### config.mk
export PLATFORM = ihp-sg13g2
export DESIGN_NAME = eth_frame_sched
export DESIGN_NICKNAME = d
export VERILOG_FILES = /design/src/rtl/eth_pkg.sv /design/src/rtl/eth_flush_timer.sv /design/src/rtl/eth_frame_sched.sv
export SDC_FILE = /design/constraint.sdc
export NUM_CORES = 1
export LEC_CHECK = 0
export BUFFER_PORTS_ARGS = -buffer_cell sg13g2_buf_2
export CORE_AREA = 25 25 151 154
export CTS_BUF_LIST = sg13g2_buf_8
export CTS_CLUSTER_DIAMETER = 60
export CTS_CLUSTER_SIZE = 6
export DETAILED_ROUTE_END_ITERATION = 6
export DIE_AREA = 0 0 176 179
export GPL_TIMING_DRIVEN = 0
export PLACE_DENSITY = 0.76
export REMOVE_ABC_BUFFERS = 1
export SLEW_MARGIN = 20
export SYNTH_ARGS = -nofsm -noshare
export SYNTH_HDL_FRONTEND = slang
export SYNTH_SLANG_ARGS = --single-unit
export TNS_END_PERCENT = 5
### constraint.sdc
create_clock -name clk -period 3.9 [get_ports clk]
set_input_delay 0.78 -clock clk [delete_from_list [all_inputs] [get_ports clk]]
set_output_delay 0.78 -clock clk [all_outputs]
set_load 0.005 [all_outputs]
### src/rtl/eth_pkg.sv
// Shared Ethernet frame-scheduler types and constants.
package eth_pkg;

  // State encoding for the frame scheduler FSM
  localparam logic [1:0] ST_IDLE    = 2'd0;
  localparam logic [1:0] ST_HDR     = 2'd1;
  localparam logic [1:0] ST_PAYLOAD = 2'd2;
  localparam logic [1:0] ST_PAD     = 2'd3;

  typedef enum logic [1:0] {
    S_IDLE    = ST_IDLE,
    S_HDR     = ST_HDR,
    S_PAYLOAD = ST_PAYLOAD,
    S_PAD     = ST_PAD
  } sched_state_t;

  // Ethernet payload limits
  localparam int ETH_MIN_PAYLOAD = 46;
  localparam int ETH_MAX_PAYLOAD = 1500;

  // Default header fields
  localparam logic [47:0] ETH_DEF_DEST_MAC = 48'hFFFF_FFFF_FFFF;
  localparam logic [47:0] ETH_DEF_SRC_MAC  = 48'h0200_0000_0001;
  localparam logic [15:0] ETH_DEF_TYPE     = 16'h88B5;

  typedef struct packed {
    logic [47:0] dest_mac;
    logic [47:0] src_mac;
    logic [15:0] eth_type;
  } eth_hdr_t;

endpackage

### src/rtl/eth_flush_timer.sv
// Idle flush timer: counts while inc, clears on clr, saturates at TIMEOUT.
module eth_flush_timer #(
  parameter int TIMEOUT = 1000
) (
  input  logic clk,
  input  logic rst_n,
  input  logic clr,
  input  logic inc,
  output logic expired
);

  localparam int TW = $clog2(TIMEOUT + 1);

  logic [TW-1:0] tmr;

  // Saturating up-counter; clear wins over increment
  always_ff @(posedge clk or negedge rst_n) begin
    if (!rst_n)                            tmr <= '0;
    else if (clr)                          tmr <= '0;
    else if (inc && tmr != TW'(TIMEOUT))   tmr <= tmr + TW'(1);
  end

  // Terminal count: launching on this cycle gives exactly TIMEOUT idle cycles
  assign expired = (tmr == TW'(TIMEOUT - 1));

endmodule

### src/rtl/eth_frame_sched.sv
// Frame scheduler: launches header + gated FIFO payload, zero-pads short frames.
module eth_frame_sched
  import eth_pkg::*;
#(
  parameter logic [47:0] DEST_MAC    = ETH_DEF_DEST_MAC,
  parameter logic [47:0] SRC_MAC     = ETH_DEF_SRC_MAC,
  parameter logic [15:0] ETH_TYPE    = ETH_DEF_TYPE,
  parameter int          MAX_PAYLOAD = 1024,
  parameter int          MIN_PAYLOAD = ETH_MIN_PAYLOAD,
  parameter int          TIMEOUT     = 1000,
  parameter int          CNT_W       = 11
) (
  input  logic             clk,
  input  logic             rst_n,
  input  logic             enable,
  input  logic [CNT_W-1:0] s_fifo_rd_data_count,
  input  logic [7:0]       s_fifo_tdata,
  input  logic             s_fifo_tvalid,
  output logic             s_fifo_tready,
  output logic             m_eth_hdr_valid,
  input  logic             m_eth_hdr_ready,
  output logic [47:0]      m_eth_dest_mac,
  output logic [47:0]      m_eth_src_mac,
  output logic [15:0]      m_eth_type,
  output logic [7:0]       m_eth_payload_axis_tdata,
  output logic             m_eth_payload_axis_tvalid,
  input  logic             m_eth_payload_axis_tready,
  output logic             m_eth_payload_axis_tlast,
  output logic             m_eth_payload_axis_tuser,
  output logic             busy,
  output logic [15:0]      frame_cnt
);

  localparam logic [CNT_W-1:0] MAX_LEN = CNT_W'(MAX_PAYLOAD);
  localparam logic [CNT_W-1:0] MIN_LEN = CNT_W'(MIN_PAYLOAD);
  localparam eth_hdr_t         HDR     = '{dest_mac: DEST_MAC, src_mac: SRC_MAC, eth_type: ETH_TYPE};

  sched_state_t     state;
  logic [CNT_W-1:0] len, byte_cnt;
  logic             has_data, launch_full, launch_to, launch;
  logic             tmr_clr, tmr_inc, tmr_expired;
  logic             last_data, last_pad, long_frame, beat;

  assign has_data    = (s_fifo_rd_data_count != '0);
  assign launch_full = enable && (s_fifo_rd_data_count >= MAX_LEN);
  assign launch_to   = enable && has_data && tmr_expired;
  assign launch      = (state == S_IDLE) && (launch_full || launch_to);

  // Timer only runs while idle with data waiting; any frame activity resets it
  assign tmr_inc = (state == S_IDLE) && enable && has_data;
  assign tmr_clr = (state != S_IDLE) || !enable || !has_data || launch;

  eth_flush_timer #(.TIMEOUT(TIMEOUT)) u_timer (
    .clk     (clk),
    .rst_n   (rst_n),
    .clr     (tmr_clr),
    .inc     (tmr_inc),
    .expired (tmr_expired)
  );

  assign last_data  = (byte_cnt == len - CNT_W'(1));
  assign last_pad   = (byte_cnt == MIN_LEN - CNT_W'(1));
  assign long_frame = (len >= MIN_LEN);
  assign beat       = m_eth_payload_axis_tvalid && m_eth_payload_axis_tready;

  // Payload mux: FIFO pass-through in PAYLOAD, constant zeros in PAD
  always_comb begin
    m_eth_payload_axis_tdata  = 8'h00;
    m_eth_payload_axis_tvalid = 1'b0;
    m_eth_payload_axis_tlast  = 1'b0;
    s_fifo_tready             = 1'b0;
    unique case (state)
      S_PAYLOAD: begin
        m_eth_payload_axis_tdata  = s_fifo_tdata;
        m_eth_payload_axis_tvalid = s_fifo_tvalid;
        m_eth_payload_axis_tlast  = last_data && long_frame;
        s_fifo_tready             = m_eth_payload_axis_tready;
      end
      S_PAD: begin
        m_eth_payload_axis_tvalid = 1'b1;
        m_eth_payload_axis_tlast  = last_pad;
      end
      default: ;
    endcase
  end

  // Frame FSM: launch decision, header handshake, byte counting
  always_ff @(posedge clk or negedge rst_n) begin
    if (!rst_n) begin
      state           <= S_IDLE;
      m_eth_hdr_valid <= 1'b0;
      len             <= '0;
      byte_cnt        <= '0;
      frame_cnt       <= '0;
    end else begin
      unique case (state)
        S_IDLE: if (launch) begin
          // count below MAX_LEN whenever only the timeout fires, so no clamp needed there
          len             <= launch_full ? MAX_LEN : s_fifo_rd_data_count;
          byte_cnt        <= '0;
          m_eth_hdr_valid <= 1'b1;
          state           <= S_HDR;
        end
        S_HDR: if (m_eth_hdr_ready) begin
          m_eth_hdr_valid <= 1'b0;
          state           <= S_PAYLOAD;
        end
        S_PAYLOAD: if (beat) begin
          if (last_data && long_frame) begin
            byte_cnt  <= '0;
            frame_cnt <= frame_cnt + 16'd1;
            state     <= S_IDLE;
          end else begin
            byte_cnt <= byte_cnt + CNT_W'(1);
            if (last_data) state <= S_PAD;
          end
        end
        S_PAD: if (beat) begin
          if (last_pad) begin
            byte_cnt  <= '0;
            frame_cnt <= frame_cnt + 16'd1;
            state     <= S_IDLE;
          end else begin
            byte_cnt <= byte_cnt + CNT_W'(1);
          end
        end
        default: state <= S_IDLE;
      endcase
    end
  end

  assign busy                     = (state != S_IDLE);
  assign m_eth_dest_mac           = HDR.dest_mac;
  assign m_eth_src_mac            = HDR.src_mac;
  assign m_eth_type               = HDR.eth_type;
  assign m_eth_payload_axis_tuser = 1'b0;

endmodule

# Word-level counts from Yosys, hierarchy flattened
# Cells that the tools add are included.
[op_classes]
n_mux = 29
eq_ne = 14
addsub = 4
n_reduce_logical = 27
magnitude_cmp = 2
[ops]
columns = ["operator", "n"]
rows = [
  ["11-bit 2-to-1 mux", 6],
  ["16-bit 2-to-1 mux", 4],
  ["11-bit case mux with 3 select lines", 1],
  ["16-bit case mux with 2 select lines", 1],
  ["10-bit 2-to-1 mux", 2],
  ["16-bit by 1-bit adder with 16-bit output (second input constant)", 1],
  ["2-bit 2-to-1 mux", 7],
  ["2-bit inequality test (second input constant)", 6],
  ["11-bit by 1-bit adder with 11-bit output (second input constant)", 1],
  ["11-bit == test", 1],
  ["11-bit by 6-bit == test with 1-bit output (second input constant)", 1],
  ["11-bit >= comparator (second input constant)", 1],
  ["11-bit by 6-bit >= comparator with 1-bit output (second input constant)", 1],
  ["11-bit nonzero test", 1],
  ["11-bit by 1-bit subtractor with 11-bit output (second input constant)", 1],
  ["10-bit by 1-bit adder with 10-bit output (second input constant)", 1],
  ["10-bit == test (second input constant)", 1],
  ["10-bit inequality test (second input constant)", 1],
  ["1-bit logical AND", 9],
  ["8-bit 2-to-1 mux", 1],
  ["2-bit case mux with 4 select lines", 1],
  ["2-bit nonzero test", 4],
  ["1-bit case mux with 2 select lines", 3],
  ["6-bit AND reduction", 1],
  ["12 further kinds", 19],
]
[word_totals]
regBits = 51

# Longest topological paths before layout
# Gate-level depths: netlist of the first run.
[logic_depth]
word_depth = 7
mapped_depth = 10
depth_no_buf = 8

# Modules after synthesis
# From an unflattened synthesis of the first run, not the netlist that was laid out.
[hier_totals]
hier_cells = 473
hier_area_um2 = 6321.3
[by_module_without_submodules]
columns = ["mod", "area_per_inst_um2", "cells_each", "n_inst", "seq_area_each_um2"]
rows = [
  ["eth_frame_sched", 5412.3, 421, 1, 2008.5],
  ["eth_flush_timer", 909.0, 52, 1, 489.9],
]

# Worst setup path after synthesis of the first run
# No wires, ideal clock.
[synth_path]
path_kind = "reg2out"
start = "register len[2]"
end = "output m_eth_payload_axis_tlast"
setup_slack_ps = 1821
t_arrival_ps = 1299
stages_incl_launch_ff = 8
required_ps = 3120
path_cell_list = "dfrbpq_1 nor4_2 and4_1 a22oi_1 a221oi_1 nand4_1 nand2_1 and2_1"
[synth_via]
elab_chain_len = 4
elab_cells_between_ends = 5
[synth_lines]
columns = ["element", "line", "source"]
rows = [
  ["from (decl)", "eth_frame_sched.sv:39", "logic [CNT_W-1:0] len, byte_cnt;"],
  ["from (signal assigned)", "eth_frame_sched.sv:99", "len <= launch_full ? MAX_LEN : s_fifo_rd_data_count;"],
  ["11-bit by 1-bit subtractor with 11-bit output", "eth_frame_sched.sv:61", "assign last_data = (byte_cnt == len - CNT_W'(1));"],
  ["11-bit == test", "eth_frame_sched.sv:61", ""],
  ["1-bit logical AND (*)", "eth_frame_sched.sv:76", "m_eth_payload_axis_tlast = last_data && long_frame;"],
  ["1-bit case mux with 2 select lines (*)", "eth_frame_sched.sv:72", "unique case (state)"],
  ["to (decl)", "eth_frame_sched.sv:28", "output logic m_eth_payload_axis_tlast,"],
]
# Every way passes the cells marked *; elsewhere a longest branch is shown, timed or not.

# Final worst setup path of the first run
# Ends and elaborated chain as after synthesis.

==> reports/qor.csv, run 1 <==
metric,value,unit
status,completed,
grt_util_all_layers,6.316,%
dieArea,0.03150,mm2
grt_overflow,0,
cts_buffer_depth,2,
clkSlewWorstSetupHoldPaths,0.03,ns
grt_max_degree,10,
htree_levels,3,
viasPerCell,5.305,
placedInstanceArea,0.006717,mm2
synth_area,0.006167,mm2
insertion_delay,0.18,ns
tritoncts,built,
cp-start-kind,register,
ir_drop,2644,uV
n_fill_cell,961,
hpwl,12670,um
avgRoutedWirePerCell,27.58,um
rsz0062_at_grt,no,
final_area,0.006964,mm2
worstSetupEndpointType,output port,
min_period,2.718,ns
p_leak,0.5666,uW
synth.distinct_cells,29,
n_antenna_cell,0,
ant_nets,0,
final_common_cell,tiehi,
mostFrequentLayoutCells,"tiehi (57), tielo (56), buf_2 (53)",
drc,0,
hold_start,frame_cnt[15],
avgSynthCellArea,13.44,um2
r2r_cells,10,
start_util,39.46,%
postCtsSetupBuffers,0,
taps,0,
routed_wl,14810,um
gp_congestion,0.6230,
p_total,1375,uW
nNetsFinal,559,
synth_cells,459,
cts_root_buf,buf_8,
r2r_end,frame_cnt[4],
path_max_fanout,8,
worst_pin_slew,0.3072,ns
grt_pass1_vias,3006,
rrSetupSlack,1.60,ns
synthTopCellsByArea,"dfrbpq_1 (41%), buf_1 (14%), xnor2_1 (5.9%), nand3_1 (4.7%), o21ai_1 (3.8%)",
finalCritPeriodShare,69.68,%
worstHoldEndpoint,frame_cnt[15],
whs_path_depth,1,
reg2reg_from,len[2],
ys_ff_latch,51,
grt_pass1_wl,22170,um
die_y,179,um
critPathKind,reg2out,
fin_skew,0.005973,ns
relSlewSlack,87.75,%
antenna_found_initial,0,
initialDrtViolationCount,202,
fin_hold_ws,0.2742,ns
core-area,0.01563,mm2
drv_fanout,0,
firstDrtPassIters,4,
hold_buffers,0,
yosys_warnings,1,
cts_buffers,9,
syn_to_final_growth,12.92,%
slew_violations,0,
cts_resized,0,
hold_path_class,reg2reg,
io_pins,167,
cts_num_sinks,51,
synth_top_area_share,40.51,%
synth-seq-area-share,40.51,%
tns,0,ns
setup-violations-final,0,
num_vias,2849,
worstPathRequired,3.12,ns
portBuffers,53,
crit_arrival,1.94,ns
row_count,33,
synth_area_leader_cell,dfrbpq_1,
hold_viol,0,
fp.dieW,176,um
power_density,197.4,mW/mm2
drive_gt1_share,11.73,%
fmax,368.0,MHz
drv_cap,0,
[cell type report]
cell class	count	area, um2	area share (%)
clock buffer	9	212.3	3.048
clock inverter	5	27.22	0.3908
inverter	21	114.3	1.641
multi-input combinational	261	2636	37.86
sequential	51	2498	35.88
tie	113	820.1	11.78
timing repair buffer	77	655.0	9.406
[cells in the mapped netlist]
cell	number
tiehi	1
a21oi_1	14
a221oi_1	2
nor2b_1	7
a21o_1	10
nand4_1	14
xnor2_1	25
or4_1	1
dfrbpq_1	51
nor4_2	1
buf_1	122
nand3_1	32
mux2_1	2
xor2_1	7
inv_1	21
o21ai_1	26
and3_1	6
tielo	1
nand3b_1	2
a22oi_1	3
and2_1	24
nand2_1	23
or2_1	3
and4_1	3
nor4_1	11
nand2b_1	8
nor2_1	24
buf_2	2
nor3_1	13
[metrics by stage]
stage,std cells,utilization (%),setup WS [ns]
floorplan,446,-,1.552
CTS,536,44.51,1.171
finish,537,44.56,1.182
global placement,499,41.91,1.086
detailed placement,522,42.98,1.365
global route,537,44.56,0.9818
[cell families (layout without fill, tap and decap cells)]
family	count (synthesis)	after routing	synth area share, %
other	2	113	0.2354
DFF	51	51	40.51
AOI/OAI and AO/OA	55	55	8.942
and+or+nand+nor	172	172	25.68
buffers and inverters	145	112	16.51
muxes	2	2	0.5884
xor gates and xnor gates	32	32	7.532
[routing by layer]
| metal | part of all wire, % | wire length [um] | vias up | GRT usage, % |
|---|---|---|---|---|
| Metal3 | 49 | 7237 | 45 | 10.72 |
| Metal2 | 50 | 7384 | 1297 | 15.03 |
| Metal1 | - | - | 1507 | - |
| Metal5 | 0 | 0 | - | 0 |
| Metal4 | 1.3 | 190 | 0 | 0 |
[critical path, cell delays in order, from the launching register on]
cell,delay (ns)
dfrbpq_1,0.24
nor4_2,0.31
and4_1,0.22
a22oi_1,0.08
a221oi_1,0.21
nand4_1,0.34
nand2_1,0.15
and2_1,0.13
buf_2,0.09
[power breakdown]
group	internal, uW	switching [uW]
Sequential	780	58.9
Combinational	99.1	127
Clock	174	135
Total	1050	321
[worst max-delay path by stage]
stage | startpoint | end | slack, ns | depth (start not counted)
after floorplan | enable | byte_cnt[2] | 1.55 | 8
after global placement | enable | byte_cnt[5] | 1.09 | 9
after detailed placement | len[2] | m_eth_payload_axis_tlast | 1.37 | 8
after CTS | len[2] | m_eth_payload_axis_tlast | 1.17 | 8
after global routing | len[2] | m_eth_payload_axis_tlast | 0.98 | 8
final | len[2] | m_eth_payload_axis_tlast | 1.18 | 8
[registers in the layout, indices dropped and copies added (netlist names)]
register	count
u_timer.tmr	10
byte_cnt	11
frame_cnt	16
len	11
m_eth_hdr_valid	1
state	2
No activity file was read; power rests on OpenSTA's default activity.
==> run 2, diff against run 1 <==
Settings changed: ABC_AREA set to 1, CORE_AREA 25 25 151 154 to 25 25 152 155, DIE_AREA 0 0 176 179 to 0 0 177 180, PLACE_DENSITY 0.76 to 0.79.
Clock period 3.9 ns to 2.3 ns, I/O delays scaled along.
==> run 2 against run 1 <==
Net effect: critical path depth increased by 6; first-iteration DRC count is 19% lower; sequential power up 55%; sequential share of layout area down 1.1 points; sequential cell count unchanged; global-route usage up 0.15 points; via count grew 9.0%; area after synthesis is 2.9% higher.
==> reports/qor.csv, run 2 <==
metric,value,unit,change
final_common_cell,nand2_1,,was tiehi
fin_cells,604,,was 537
regMostFlops,frame_cnt,,unchanged
placedInstanceArea,0.006907,mm2,was 0.006717 mm2
tritoncts,built,,unchanged
routed_wl,15580,um,was 14810 um
drive_gt1_share,11.59,%,was 11.73%
seq_power_share,62.8,%,was 61.0%
gp_congestion,0.5944,,was 0.6230
die_y,180,um,was 179 um
yosysMostFrequentCell,buf_1,,unchanged
worst_slack,0.1572,ns,was 1.182 ns
routed-wl-metal4,163,um,was 190 um
hold_buffers,0,,unchanged
r2r_cells,16,,was 10
finalCritPeriodShare,93.17,%,
status,completed,,unchanged
avgSynthCellArea,12.21,um2,was 13.44 um2
cts_buffer_depth,2,,unchanged
synth.distinct_cells,24,,was 29
synth_flop_cell,dfrbpq_1,,unchanged
regArea,0.002500,mm2,was 0.002498 mm2
setup-violations-final,0,,unchanged
grt_pass1_vias,3166,,was 3006
grt_util_all_layers,6.465,%,was 6.316%
largest_register_ffs,16,,unchanged
synth_top_area_share,39.35,%,was 40.51%
fin_hold_ws,0.2807,ns,was 0.2742 ns
io_pins,167,,unchanged
internal_power,1653,uW,was 1053 uW
taps,0,,unchanged
drv_cap,0,,unchanged
rsz0062_at_grt,yes,,was no
grt_max_degree,9,,was 10
cp-start-kind,register,,unchanged
portBuffers,53,,unchanged
p_switching,413.8,uW,was 321.0 uW
combPwrFrac,11.8,%,was 16.5%
hpwl,13380,um,was 12670 um
hold_viol,0,,unchanged
ant_nets,0,,unchanged
hold_path_class,reg2reg,,unchanged
cp_cell_sequence,nor2_2 -> nand4_1 -> buf_2 -> nor2_2 -> nand2_2 -> nand2_1 -> nand2_1 -> xnor2_1 -> inv_1 -> nand3_1 -> nor2_1 -> nand3_1 -> o21ai_1 -> buf_2,,was nor4_2 -> and4_1 -> a22oi_1 -> a221oi_1 -> nand4_1 -> nand2_1 -> and2_1 -> buf_2
synthTopCellsByCount,"buf_1 (121), nand2_1 (83), dfrbpq_1 (51)",,"was buf_1 (122), dfrbpq_1 (51), nand3_1 (32)"
ys_ff_latch,51,,unchanged
worstSetupEndpointType,output port,,unchanged
initialDrtViolationCount,164,,was 202
multi_input_comb_area,0.002654,mm2,was 0.002636 mm2
synth_area,0.006349,mm2,was 0.006167 mm2
crit_arrival,1.68,ns,was 1.94 ns
worst_pin_slew,0.2921,ns,was 0.3072 ns
fmax,466.7,MHz,
num_vias,3104,,was 2849
wl_metal3,6532,um,was 7237 um
viasPerCell,5.139,,was 5.305
cts_root_buf,buf_8,,unchanged
synth_cells,520,,was 459
n_antenna_cell,0,,unchanged
htree_levels,3,,unchanged
relSlewSlack,88.35,%,was 87.75%
grt_pass1_wl,23330,um,was 22170 um
cts_num_sinks,51,,unchanged
power_density,287.6,mW/mm2,was 197.4 mW/mm2
final_area,0.007189,mm2,was 0.006964 mm2
nNetsFinal,626,,was 559
tns,0,ns,unchanged
insertion_delay,0.18,ns,about the same
switching_share,20.01,%,was 23.35%
worstHoldEndpoint,u_timer.tmr[0],,was frame_cnt[15]
n_fill_cell,1014,,was 961
synthTopCellsByArea,"dfrbpq_1 (39%), buf_1 (14%), nand2_1 (9.5%), nand3_1 (4.7%), nor2_1 (4.7%)",,"was dfrbpq_1 (41%), buf_1 (14%), xnor2_1 (5.9%), nand3_1 (4.7%), o21ai_1 (3.8%)"
whs_path_depth,1,,unchanged
synth-seq-area-share,39.35,%,was 40.51%
place_ws,0.07169,ns,was 1.365 ns
path_max_fanout,5,,was 8
antenna_found_initial,0,,unchanged
dp_cells,586,,was 522
cts_buffers,9,,unchanged
avgRoutedWirePerCell,25.79,um,was 27.58 um
ir_drop,6817,uV,was 2644 uV
drv_fanout,0,,unchanged
top_layer_used,Metal4,,unchanged
hold_start,u_timer.tmr[0],,was frame_cnt[15]
wl_metal2,8884,um,was 7384 um
critPathKind,reg2out,,unchanged
mostFrequentLayoutCells,"nand2_1 (83), tiehi (57), tielo (56)",,"was tiehi (57), tielo (56), buf_2 (53)"
cpPeakStageDelay,0.22,ns,was 0.34 ns
r2r_end,frame_cnt[5],,was frame_cnt[4]
syn_to_final_growth,13.23,%,was 12.92%
dieArea,0.03186,mm2,was 0.03150 mm2
synth_area_leader_cell,dfrbpq_1,,unchanged
slowest_stage,dfrbpq_2,,was nand4_1
fin_skew,0.002541,ns,was 0.005973 ns
fp.dieW,177,um,was 176 um
rrSetupSlack,0.26,ns,was 1.60 ns
p_leak,0.5891,uW,was 0.5666 uW
slew_violations,0,,unchanged
row_count,34,,was 33
core-area,0.01622,mm2,was 0.01563 mm2
start_util,39.13,%,was 39.46%
grt_overflow,0,,unchanged
reg.largest.list,"frame_cnt: 16 flops, byte_cnt: 11 flops, len: 11 flops",,unchanged
reg2reg_from,len[1],,was len[2]
clkSlewWorstSetupHoldPaths,0.03,ns,about the same
firstDrtPassIters,4,,unchanged
drc,0,,unchanged
min_period,2.143,ns,
yosys_warnings,1,,unchanged
worstPathRequired,1.84,ns,was 3.12 ns
pwr-share-clk,25.4,%,was 22.5%
## run 2: cell types whose count changed after synthesis, sizes merged, moves of 4 or more
| cell | previous run | this run |
|---|---|---|
| nand2 | 23 | 84 |
| inv | 21 | 50 |
| and2 | 24 | 0 |
| nor2 | 24 | 43 |
| nor2b | 7 | 20 |
| a21o | 10 | 0 |
| nor3 | 13 | 23 |
| nor4 | 12 | 5 |
| xnor2 | 25 | 18 |
| nand4 | 14 | 20 |
| nand2b | 8 | 3 |
| o21ai | 26 | 21 |
| and3 | 6 | 2 |
## run 2: final cells by class
class,instances,share of cell area [%]
multi-input combinational,293,36.93
sequential,51,34.78
tie,113,11.41
timing repair buffer,83,9.768
inverter,50,3.786
clock buffer,9,2.953
clock inverter,5,0.3786
## run 2: logic make-up after synthesis
family	Yosys count	share of synthesized area, %
AOI/OAI and AO/OA	32	4.573
xor gates and xnor gates	26	5.945
buffers and inverters	174	18.72
DFF	51	39.35
other	2	0.2286
and+or+nand+nor	235	31.18
## run 2: critical path, delay by kind of cell (launching register included)
kind	cells	cell delay (ns)
DFF	1	0.22
buffers and inverters	3	0.31
AOI/OAI and AO/OA	1	0.08
and+or+nand+nor	9	0.77
xor gates and xnor gates	1	0.12
## run 2: power by group through the flow
stage | sequential [uW] | clock [uW] | combinational, uW
3_5_place_dp | 1310 | 0 | 228
5_1_grt | 1300 | 568 | 277
4_1_cts | 1300 | 533 | 229
6_report | 1300 | 525 | 244
3_3_place_gp | 1310 | 0 | 214
2_1_floorplan | 1300 | 0 | 164
## run 2: what timing repair did
item,CTS,global route
endpoints found under the setup margin,0,21
resized for setup,0,3
setup buffers,0,4
## run 2: routing by layer
layer   global-route usage [%]  up-vias
Metal5                       0        -
Metal4                       0        0
Metal3                   9.286       42
Metal2                   17.39     1420
Metal1                       -     1642
## run 2: stage by stage
stage | power [uW] | utilization, %
floorplan | 1460 | -
global placement | 1525 | 41.41
detailed placement | 1537 | 42.57
CTS | 2060 | 44.05
global route | 2150 | 44.31
finish | 2068 | 44.31
## run 2: worst max-delay path by stage
stage                       from                  endpoint  slack, ns
after detailed placement  len[1]              frame_cnt[5]       0.07
after global placement    len[1]              frame_cnt[7]      -0.17
after floorplan           len[1]              frame_cnt[0]       0.34
after CTS                 len[1]  m_eth_payload_axis_tlast       0.01
after global routing      len[1]  m_eth_payload_axis_tlast      -0.04
final                     len[1]  m_eth_payload_axis_tlast       0.16
==> run 3, diff against run 2 <==
Settings changed: SETUP_SLACK_MARGIN set to 0.4.
==> run 3 against run 2 <==
Net effect: global-route usage increased by 0.064 points; non-clock buffer count increased by 5; worst setup slack improved by 0.13 ns; first-iteration DRC count increased by 5.5%; clock-buffer cell count unchanged; maximum frequency increased by 6.4%; register-to-register slack improved by 0.09 ns; clock power about the same; sequential cell count unchanged; critical path depth decreased by 3; power about the same; largest power group unchanged; highest routed layer unchanged.
==> reports/qor.csv, run 3 (same netlist as run 2, synthesis figures left out) <==
metric,value,unit,change
status,completed,,unchanged
multi_input_comb_area,0.002665,mm2,was 0.002654 mm2
syn_to_final_growth,14.18,%,was 13.23%
final_area,0.007249,mm2,was 0.007189 mm2
min_period,2.015,ns,was 2.143 ns
n_fill_cell,1015,,was 1014
grt_pass1_wl,23540,um,was 23330 um
worst_slack,0.2854,ns,was 0.1572 ns
relSlewSlack,88.36,%,was 88.35%
wl_metal3,6567,um,was 6532 um
slowest_stage,dfrbpq_2,,unchanged
tns,0,ns,unchanged
worstPathRequired,1.84,ns,about the same
worst_path_most_repeated_cell,nor2_2,,
hold_buffers,0,,unchanged
hold_start,u_timer.tmr[0],,unchanged
die_y,180,um,unchanged
grt_pass1_vias,3199,,was 3166
routed-wl-metal4,313,um,was 163 um
htree_levels,3,,unchanged
dieArea,0.03186,mm2,unchanged
placedInstanceArea,0.006907,mm2,unchanged
worstSetupEndpointType,output port,,unchanged
slew_violations,0,,unchanged
p_leak,0.5856,uW,was 0.5891 uW
worst_pin_slew,0.2919,ns,was 0.2921 ns
grt_max_degree,9,,unchanged
drive_gt1_share,12.64,%,was 11.59%
ant_nets,0,,unchanged
critPathKind,reg2out,,unchanged
hold_viol,0,,unchanged
regMostFlops,frame_cnt,,unchanged
cp_cell_sequence,nor2_2 -> nand4_1 -> nor2_2 -> buf_2 -> xnor2_1 -> xnor2_1 -> nand3_1 -> nor2_2 -> nand3_1 -> o21ai_1 -> buf_2,,was nor2_2 -> nand4_1 -> buf_2 -> nor2_2 -> nand2_2 -> nand2_1 -> nand2_1 -> xnor2_1 -> inv_1 -> nand3_1 -> nor2_1 -> nand3_1 -> o21ai_1 -> buf_2
hpwl,13380,um,unchanged
top_layer_used,Metal4,,unchanged
crit_arrival,1.55,ns,was 1.68 ns
cp-start-kind,register,,unchanged
regArea,0.002502,mm2,was 0.002500 mm2
drv_cap,0,,unchanged
place_ws,0.07169,ns,unchanged
gp_congestion,0.5944,,unchanged
start_util,39.13,%,unchanged
final_common_cell,nand2_1,,unchanged
grt_util_all_layers,6.529,%,was 6.465%
fin_skew,0.002218,ns,was 0.002541 ns
drc,0,,unchanged
cpPeakStageDelay,0.19,ns,was 0.22 ns
cts_root_buf,buf_8,,unchanged
core-area,0.01622,mm2,unchanged
firstDrtPassIters,4,,unchanged
reg2reg_from,frame_cnt[0],,was len[1]
n_antenna_cell,0,,unchanged
taps,0,,unchanged
critPathLaunch,len[1],,unchanged
grt_overflow,0,,unchanged
nNetsFinal,631,,was 626
antenna_found_initial,0,,unchanged
rsz0062_at_grt,yes,,unchanged
worst-path-buf-inv,2,,was 3
routed_wl,15730,um,was 15580 um
clkSlewWorstSetupHoldPaths,0.03,ns,about the same
fp.dieW,177,um,unchanged
insertion_delay,0.18,ns,about the same
path_max_fanout,3,,was 5
cts_num_sinks,51,,unchanged
reg.largest.list,"frame_cnt: 16 flops, byte_cnt: 11 flops, len: 11 flops",,unchanged
num_vias,3178,,was 3104
wl_metal2,8851,um,was 8884 um
io_pins,167,,unchanged
tritoncts,built,,unchanged
hold_path_class,reg2reg,,unchanged
cts_buffers,9,,unchanged
avgRoutedWirePerCell,25.83,um,was 25.79 um
fmax,496.4,MHz,was 466.7 MHz
initialDrtViolationCount,173,,was 164
viasPerCell,5.218,,was 5.139
largest_register_ffs,16,,unchanged
mostFrequentLayoutCells,"nand2_1 (83), tiehi (57), buf_2 (57)",,"was nand2_1 (83), tiehi (57), tielo (56)"
power_density,285.1,mW/mm2,was 287.6 mW/mm2
row_count,34,,unchanged
finalCritPeriodShare,87.59,%,was 93.17%
cts_buffer_depth,2,,unchanged
portBuffers,53,,unchanged
crit_family,simple AND/OR/NAND/NOR gates,,unchanged
ir_drop,6813,uV,was 6817 uV
drv_fanout,0,,unchanged
setup-violations-final,0,,unchanged
[run 3: report_power, final]
| part | internal, uW | switching, uW |
|---|---|---|
| clock network | 295 | 230 |
| registers | 1250 | 44.8 |
| logic | 105 | 138 |
[run 3: layer usage]
| layer | up-vias | global-route usage (%) |
|---|---|---|
| Metal1 | 1658 | - |
| Metal2 | 1443 | 17.63 |
| Metal3 | 77 | 9.330 |
| Metal4 | 0 | 0 |
| Metal5 | - | 0 |
[run 3: worst register-to-register path, delay by kind of cell, from the launching register on]
| family | cells | stage delay (ns) |
|---|---|---|
| flip-flops | 1 | 0.26 |
| AND/OR/NAND/NOR | 10 | 1.57 |
[run 3: final cells by class]
cell class | count | area share, %
clock buffers | 9 | 2.929
clock inverters | 5 | 0.3755
inverters | 50 | 3.855
multi-input cells | 293 | 36.77
flip-flops and latches | 51 | 34.52
tie cells | 113 | 11.31
repair buffers | 88 | 10.24
[run 3: worst paths after layout]
kind	cells past startpoint	slack (ns)	end
min reg2reg	1	0.28	u_timer.tmr[0]
max	11	0.29	m_eth_payload_axis_tlast
min in group asynchronous	2	0.65	byte_cnt[4]
max reg2reg	10	0.35	frame_cnt[15]
min	1	0.28	u_timer.tmr[0]
max in group asynchronous	3	1.33	len[7]
[run 3: metrics by stage]
step           hold slack (ns)  utilization (%)  total power, uW  std cells
2_1_floorplan           0.2520                -             1460        507
3_3_place_gp            0.2627            41.41             1525        560
3_5_place_dp            0.2695            42.57             1537        586
4_1_cts                 0.2804            44.52             2060        608
5_1_grt                 0.2869            44.68             2151        609
6_report                0.2813            44.68             2067        609
[run 3: timing repair]
action	4_1_cts	5_1_grt
cloned	0	0
setup buffers	8	1
pin swaps	7	7
endpoints found under the setup margin	22	33
resized for setup	6	5
